$ cat config.mk
export PLATFORM = asap7
export DESIGN_NAME = alu_issue_sched
export DESIGN_NICKNAME = d
export VERILOG_FILES = /design/src/rtl/alu_issue_sched.sv
export SDC_FILE = /design/constraint.sdc
export NUM_CORES = 2
export LEC_CHECK = 0
export BUFFER_PORTS_ARGS = -buffer_cell BUFx4_ASAP7_75t_R
export CORE_ASPECT_RATIO = 1.75
export CORE_MARGIN = 1
export CORE_UTILIZATION = 60
export CORNER = BC
export DETAILED_ROUTE_END_ITERATION = 8
export PLACE_DENSITY = 0.8
export SYNTH_ARGS = -nofsm -noshare
export SYNTH_HDL_FRONTEND = slang
export SYNTH_SLANG_ARGS = --single-unit
$ cat constraint.sdc
# times in ps, capacitances in fF
create_clock -name clk -period 1680 [get_ports clk]
set_clock_uncertainty 5 [all_clocks]
set_input_delay 168 -clock clk [delete_from_list [all_inputs] [get_ports clk]]
set_output_delay 168 -clock clk [all_outputs]
set_load 1 [all_outputs]
$ cat src/rtl/alu_issue_sched.sv
// alu_issue_sched: ALU reservation station with CDB wakeup, oldest-first select and mispredict flush.
// Define ALU_RS_BYPASS_EN to let a same-cycle CDB wakeup make an entry eligible (0-cycle wakeup-to-issue).
module alu_issue_sched #(
    parameter int RS_DEPTH  = 8,
    parameter int ROB_DEPTH = 16
) (
    input  logic        clk,
    input  logic        reset,
    input  logic        disp_valid,
    input  logic [6:0]  disp_opcode,
    input  logic [2:0]  disp_func3,
    input  logic [6:0]  disp_func7,
    input  logic [31:0] disp_imm,
    input  logic [6:0]  disp_ps1,
    input  logic [6:0]  disp_ps2,
    input  logic [6:0]  disp_pd,
    input  logic [4:0]  disp_rob_index,
    input  logic        disp_ps1_rdy,
    input  logic        disp_ps2_rdy,
    output logic        rs_full,
    input  logic        cdb_valid,
    input  logic [6:0]  cdb_tag,
    input  logic [4:0]  rob_head,
    input  logic [4:0]  rob_tail,
    input  logic        mispredict,
    input  logic [4:0]  mispredict_tag,
    input  logic        fu_alu_ready,
    output logic        issued,
    output logic [6:0]  iss_opcode,
    output logic [2:0]  iss_func3,
    output logic [6:0]  iss_func7,
    output logic [31:0] iss_imm,
    output logic [6:0]  iss_ps1,
    output logic [6:0]  iss_ps2,
    output logic [6:0]  iss_pd,
    output logic [4:0]  iss_rob_index
);
    localparam int IW = $clog2(RS_DEPTH);

    logic [RS_DEPTH-1:0] r_valid, r_rdy1, r_rdy2;
    logic [6:0]          r_opcode [RS_DEPTH];
    logic [2:0]          r_func3  [RS_DEPTH];
    logic [6:0]          r_func7  [RS_DEPTH];
    logic [31:0]         r_imm    [RS_DEPTH];
    logic [6:0]          r_ps1    [RS_DEPTH];
    logic [6:0]          r_ps2    [RS_DEPTH];
    logic [6:0]          r_pd     [RS_DEPTH];
    logic [4:0]          r_rob    [RS_DEPTH];

    logic [RS_DEPTH-1:0] w_wake1, w_wake2, w_rdy1_eff, w_rdy2_eff, w_elig, w_flush;
    logic [IW-1:0]       w_free_idx, w_win;
    logic                w_found, w_disp;
    logic [4:0]          w_best_age, w_start, w_win_len;

    // (a - b) mod ROB_DEPTH for tags already inside 0..ROB_DEPTH-1
    function automatic logic [4:0] f_dist(input logic [4:0] a, input logic [4:0] b);
        logic [5:0] s;
        s = {1'b0, a} + 6'(ROB_DEPTH) - {1'b0, b};
        return (s >= 6'(ROB_DEPTH)) ? 5'(s - 6'(ROB_DEPTH)) : s[4:0];
    endfunction

    always_comb begin
        w_start   = (mispredict_tag == 5'(ROB_DEPTH - 1)) ? 5'd0 : mispredict_tag + 5'd1;
        w_win_len = f_dist(rob_tail, w_start);
        w_wake1   = '0;
        w_wake2   = '0;
        w_flush   = '0;
        for (int i = 0; i < RS_DEPTH; i++) begin
            w_wake1[i] = cdb_valid && (r_ps1[i] == cdb_tag);
            w_wake2[i] = cdb_valid && (r_ps2[i] == cdb_tag);
            w_flush[i] = r_valid[i] && (f_dist(r_rob[i], w_start) < w_win_len);
        end
    end

`ifdef ALU_RS_BYPASS_EN
    assign w_rdy1_eff = r_rdy1 | w_wake1;
    assign w_rdy2_eff = r_rdy2 | w_wake2;
`else
    assign w_rdy1_eff = r_rdy1;
    assign w_rdy2_eff = r_rdy2;
`endif

    always_comb begin
        w_elig     = '0;
        w_found    = 1'b0;
        w_win      = '0;
        w_best_age = '1;
        w_free_idx = '0;
        for (int i = 0; i < RS_DEPTH; i++) begin
            // I-type ALU and LUI have no second register source
            w_elig[i] = r_valid[i] && w_rdy1_eff[i] &&
                        (w_rdy2_eff[i] || r_opcode[i] == 7'b0010011 || r_opcode[i] == 7'b0110111);
            if (w_elig[i] && (!w_found || f_dist(r_rob[i], rob_head) < w_best_age)) begin
                w_found    = 1'b1;
                w_win      = IW'(i);
                w_best_age = f_dist(r_rob[i], rob_head);
            end
        end
        for (int i = RS_DEPTH - 1; i >= 0; i--)
            if (!r_valid[i]) w_free_idx = IW'(i);
    end

    assign rs_full       = &r_valid;
    assign w_disp        = disp_valid && !rs_full && !mispredict;
    assign issued        = fu_alu_ready && w_found && !mispredict;
    assign iss_opcode    = issued ? r_opcode[w_win] : '0;
    assign iss_func3     = issued ? r_func3[w_win]  : '0;
    assign iss_func7     = issued ? r_func7[w_win]  : '0;
    assign iss_imm       = issued ? r_imm[w_win]    : '0;
    assign iss_ps1       = issued ? r_ps1[w_win]    : '0;
    assign iss_ps2       = issued ? r_ps2[w_win]    : '0;
    assign iss_pd        = issued ? r_pd[w_win]     : '0;
    assign iss_rob_index = issued ? r_rob[w_win]    : '0;

    always_ff @(posedge clk or posedge reset) begin
        if (reset) begin
            r_valid <= '0;
            r_rdy1  <= '0;
            r_rdy2  <= '0;
            for (int i = 0; i < RS_DEPTH; i++) begin
                r_opcode[i] <= '0;
                r_func3[i]  <= '0;
                r_func7[i]  <= '0;
                r_imm[i]    <= '0;
                r_ps1[i]    <= '0;
                r_ps2[i]    <= '0;
                r_pd[i]     <= '0;
                r_rob[i]    <= '0;
            end
        end else begin
            for (int i = 0; i < RS_DEPTH; i++) begin
                if (r_valid[i]) begin
                    r_rdy1[i] <= r_rdy1[i] | w_wake1[i];
                    r_rdy2[i] <= r_rdy2[i] | w_wake2[i];
                    if ((mispredict && w_flush[i]) || (issued && w_win == IW'(i))) r_valid[i] <= 1'b0;
                end else if (w_disp && w_free_idx == IW'(i)) begin
                    r_valid[i]  <= 1'b1;
                    r_opcode[i] <= disp_opcode;
                    r_func3[i]  <= disp_func3;
                    r_func7[i]  <= disp_func7;
                    r_imm[i]    <= disp_imm;
                    r_ps1[i]    <= disp_ps1;
                    r_ps2[i]    <= disp_ps2;
                    r_pd[i]     <= disp_pd;
                    r_rob[i]    <= disp_rob_index;
                    r_rdy1[i]   <= disp_ps1_rdy || disp_ps1 == 7'd0 || (cdb_valid && cdb_tag == disp_ps1);
                    r_rdy2[i]   <= disp_ps2_rdy || disp_ps2 == 7'd0 || (cdb_valid && cdb_tag == disp_ps2);
                end
            end
        end
    end
endmodule

==> summary.md <==
| Metric | Value |
|---|---|
| Root Driver | `BUFx8` |
| Most frequent CP cell | `AO21x1` |
| Yosys cell types | `49` |
| Vias per cell | `8.42` |
| Layout cell share with drive strength beyond 1 | `0.338` |
| Die area | `0.00108 mm2` |
| Asr flop ratio synth | `1.00` |
| Post-DRT Antenna Nets | `0` |
| Post_cts resized | `0` |
| Sink Count | `624` |
| First-pass GRT wire length | `21,400 um` |
| CP Capture Type | `output port` |
| Vias | `40,900` |
| CTS Buffer Depth | `3` |
| Post-route setup TNS | `0 ps` |
| DR WL M4 | `1760 um` |
| Rows | `150` |
| Chip width | `25.3 um` |
| Die H | `42.7 um` |
| Critical path's slowest cell | `FAx1` |
| Dpl ws | `169 ps` |
| Mapped Cells | `3,985` |
| Htree depth | `1` |
| CP Max Fanout | `64` |
| Register area share after synthesis | `0.417` |
| Reg2Reg Setup Slack | `474 ps` |
| Total GRT Usage | `0.157` |
| Min-Delay Path Class | `register to register` |
| Status | `complete, no violations` |
| Placer Congestion | `0.629` |
| Slew headroom | `0.203` |
| Cell Area, Synth | `568 um2` |
| Unrepaired setup endpoints after global routing | `no` |
| Type of origin of the critical path | `input pin` |
| Worst endpoint required time | `1507 ps` |
| WL M2 | `4240 um` |
| Post-route cell area | `614 um2` |
| Routed wire length per instance | `2.95 um` |
| Final worst-path cycle share | `0.921` |
| CP Class | `input pin to output port` |
| Total congestion overflow | `0` |
| Area leader, netlist | `DFFASRHQNx1` |
| Pwr Total | `3.01 mW` |
| Final Max Tran Viols | `0` |
| Setup violators final | `0` |
| Final hold slack | `42.4 ps` |
| Synth Flop Type | `DFFASRHQNx1` |
| Port bufs | `181` |
| Flops & latches, synth | `624` |
| Yosys warns | `1` |
| Max cap viols | `0` |
| Fmax | `0.646 GHz` |
| Area of the core | `940 um2` |
| Average cell area after synthesis | `0.142 um2` |
| Initial core utilization | `0.604` |
| Clock-pin slew on the worst setup and hold paths | `17 ps` |
| Period minus WS final | `1547 ps` |
| DP Wirelength | `9360 um` |
| Leakage | `350 nW` |
| CTS tree | `done` |
| Crit path DAT | `1374 ps` |
| Synth top area share | `0.417` |
| Cell area power density | `4910 mW/mm2` |
| Vias in the first global route | `36,500` |
| M3 wire length | `7790 um` |
| Max incr delay on CP | `82 ps` |
| 1st-pass router iterations | `4` |
| Clk Latency, worst-skew pair | `81 ps` |
| Most frequent cell after synthesis | `OA21x2` |
| Number of setup buffers added after CTS | `0` |
| VDD IR-drop max | `2190 uV` |
| # DRC | `0` |
| # hold bufs at CTS | `0` |
| Final wirelength | `14,300 um` |
| Final-report hold violation count | `0` |
| Number of buffers created by CTS | `30` |
| Largest cells by area after synthesis | `DFFASRHQNx1 42%, OA21x2 12%, NAND2x1 7.6%` |
| Area delta synth->final | `8.19%` |
| Nets | `4,688` |
| Io pins | `182` |
| # diodes | `0` |
| Worst slew pin tran | `255 ps` |
| DRT iter0 DRCs | `964` |
| Synth cell count leaders | `643 x OA21x2, 624 x DFFASRHQNx1, 495 x NAND2x1` |
| Largest net degree at the start of global routing | `125` |
| DP Area | `602 um2` |
| Fin worst setup slack | `133 ps` |
-- cells in the final DEF (no fill, tap or decap), drive strengths merged, types with 48 or more instances in the layout --
master and instances:
OR2 96, OAI21 156, AO21 300, OA21 643
INV 283, XOR2 110, TIEHI 624, BUF 269
AO22 231, NAND2 497, AND2 182, FA 48
OR3 173, DFFASRHQN 624
-- cell type report --
cell class              count  area, um2
clock buffers              42       10.7
clock inverters            12       1.47
fillers                  4921        326
inverters                 272       11.9
multi-input cells        2756        294
flip-flops and latches    624        237
well taps                 300       8.75
tie cells                 624       27.3
repair buffers            227       23.5
-- sequential cells by signal (all words and copies together), names as in the netlist --
register,cells
r_imm,256
r_func7,56
r_opcode,56
r_pd,56
r_ps1,56
r_ps2,56
r_rob,40
r_func3,24
r_rdy1,8
r_rdy2,8
r_valid,8
-- routing by layer --
metal / share of wire / vias to the layer above / global-route usage
M7: 0.00049 / - / 0.000718
M6: 0.00021 / 4 / 0
M5: 0.038 / 8 / 0.0395
M4: 0.12 / 302 / 0.0249
M3: 0.54 / 3332 / 0.358
M2: 0.30 / 23300 / 0.337
M1: - / 14000 / -
-- cells by family after synthesis --
| logic type | count (synthesis) | share of synthesized area |
|---|---|---|
| other cells | 1 | 0.0000770 |
| buf+inv | 604 | 0.0666 |
| fa+ha+maj | 83 | 0.0253 |
| xor+xnor | 140 | 0.0395 |
| compound gates | 1450 | 0.281 |
| simple gates | 1083 | 0.171 |
| flops | 624 | 0.417 |
-- metrics by stage --
stage,utilization,instances
after global placement,0.640,4802
after global routing,0.653,4857
after detailed placement,0.640,4803
final,0.653,4857
after floorplan,-,4608
after CTS,0.653,4857
-- critical path: cells and delay by family --
| family | cells | cell delay [ps] |
|---|---|---|
| fa+ha+maj | 2 | 112 |
| buf+inv | 4 | 120 |
| simple gates | 7 | 175 |
| compound gates | 21 | 720 |
-- worst paths after layout --
check                                 startpoint                endpoint  cells past startpoint
max reg2reg                r_rob[35]$_DFFE_PP0P_    r_valid[5]$_DFF_PP0_                     32
min in group asynchronous                  reset  r_imm[183]$_DFFE_PP0P_                      2
min                        r_imm[63]$_DFFE_PP0P_   r_imm[63]$_DFFE_PP0P_                      2
max                                  rob_head[1]            iss_func3[0]                     34
max in group asynchronous                  reset    r_rob[9]$_DFFE_PP0P_                      4
min reg2reg                r_imm[63]$_DFFE_PP0P_   r_imm[63]$_DFFE_PP0P_                      2
-- power by group --
group | switching, mW | leakage, nW | internal (mW)
clock network | 0.202 | 11.6 | 0.185
logic | 0.813 | 262 | 0.862
registers | 0.155 | 75.7 | 0.796
total | 1.17 | 350 | 1.84
Note: power is estimated with default switching activity, not from simulation.
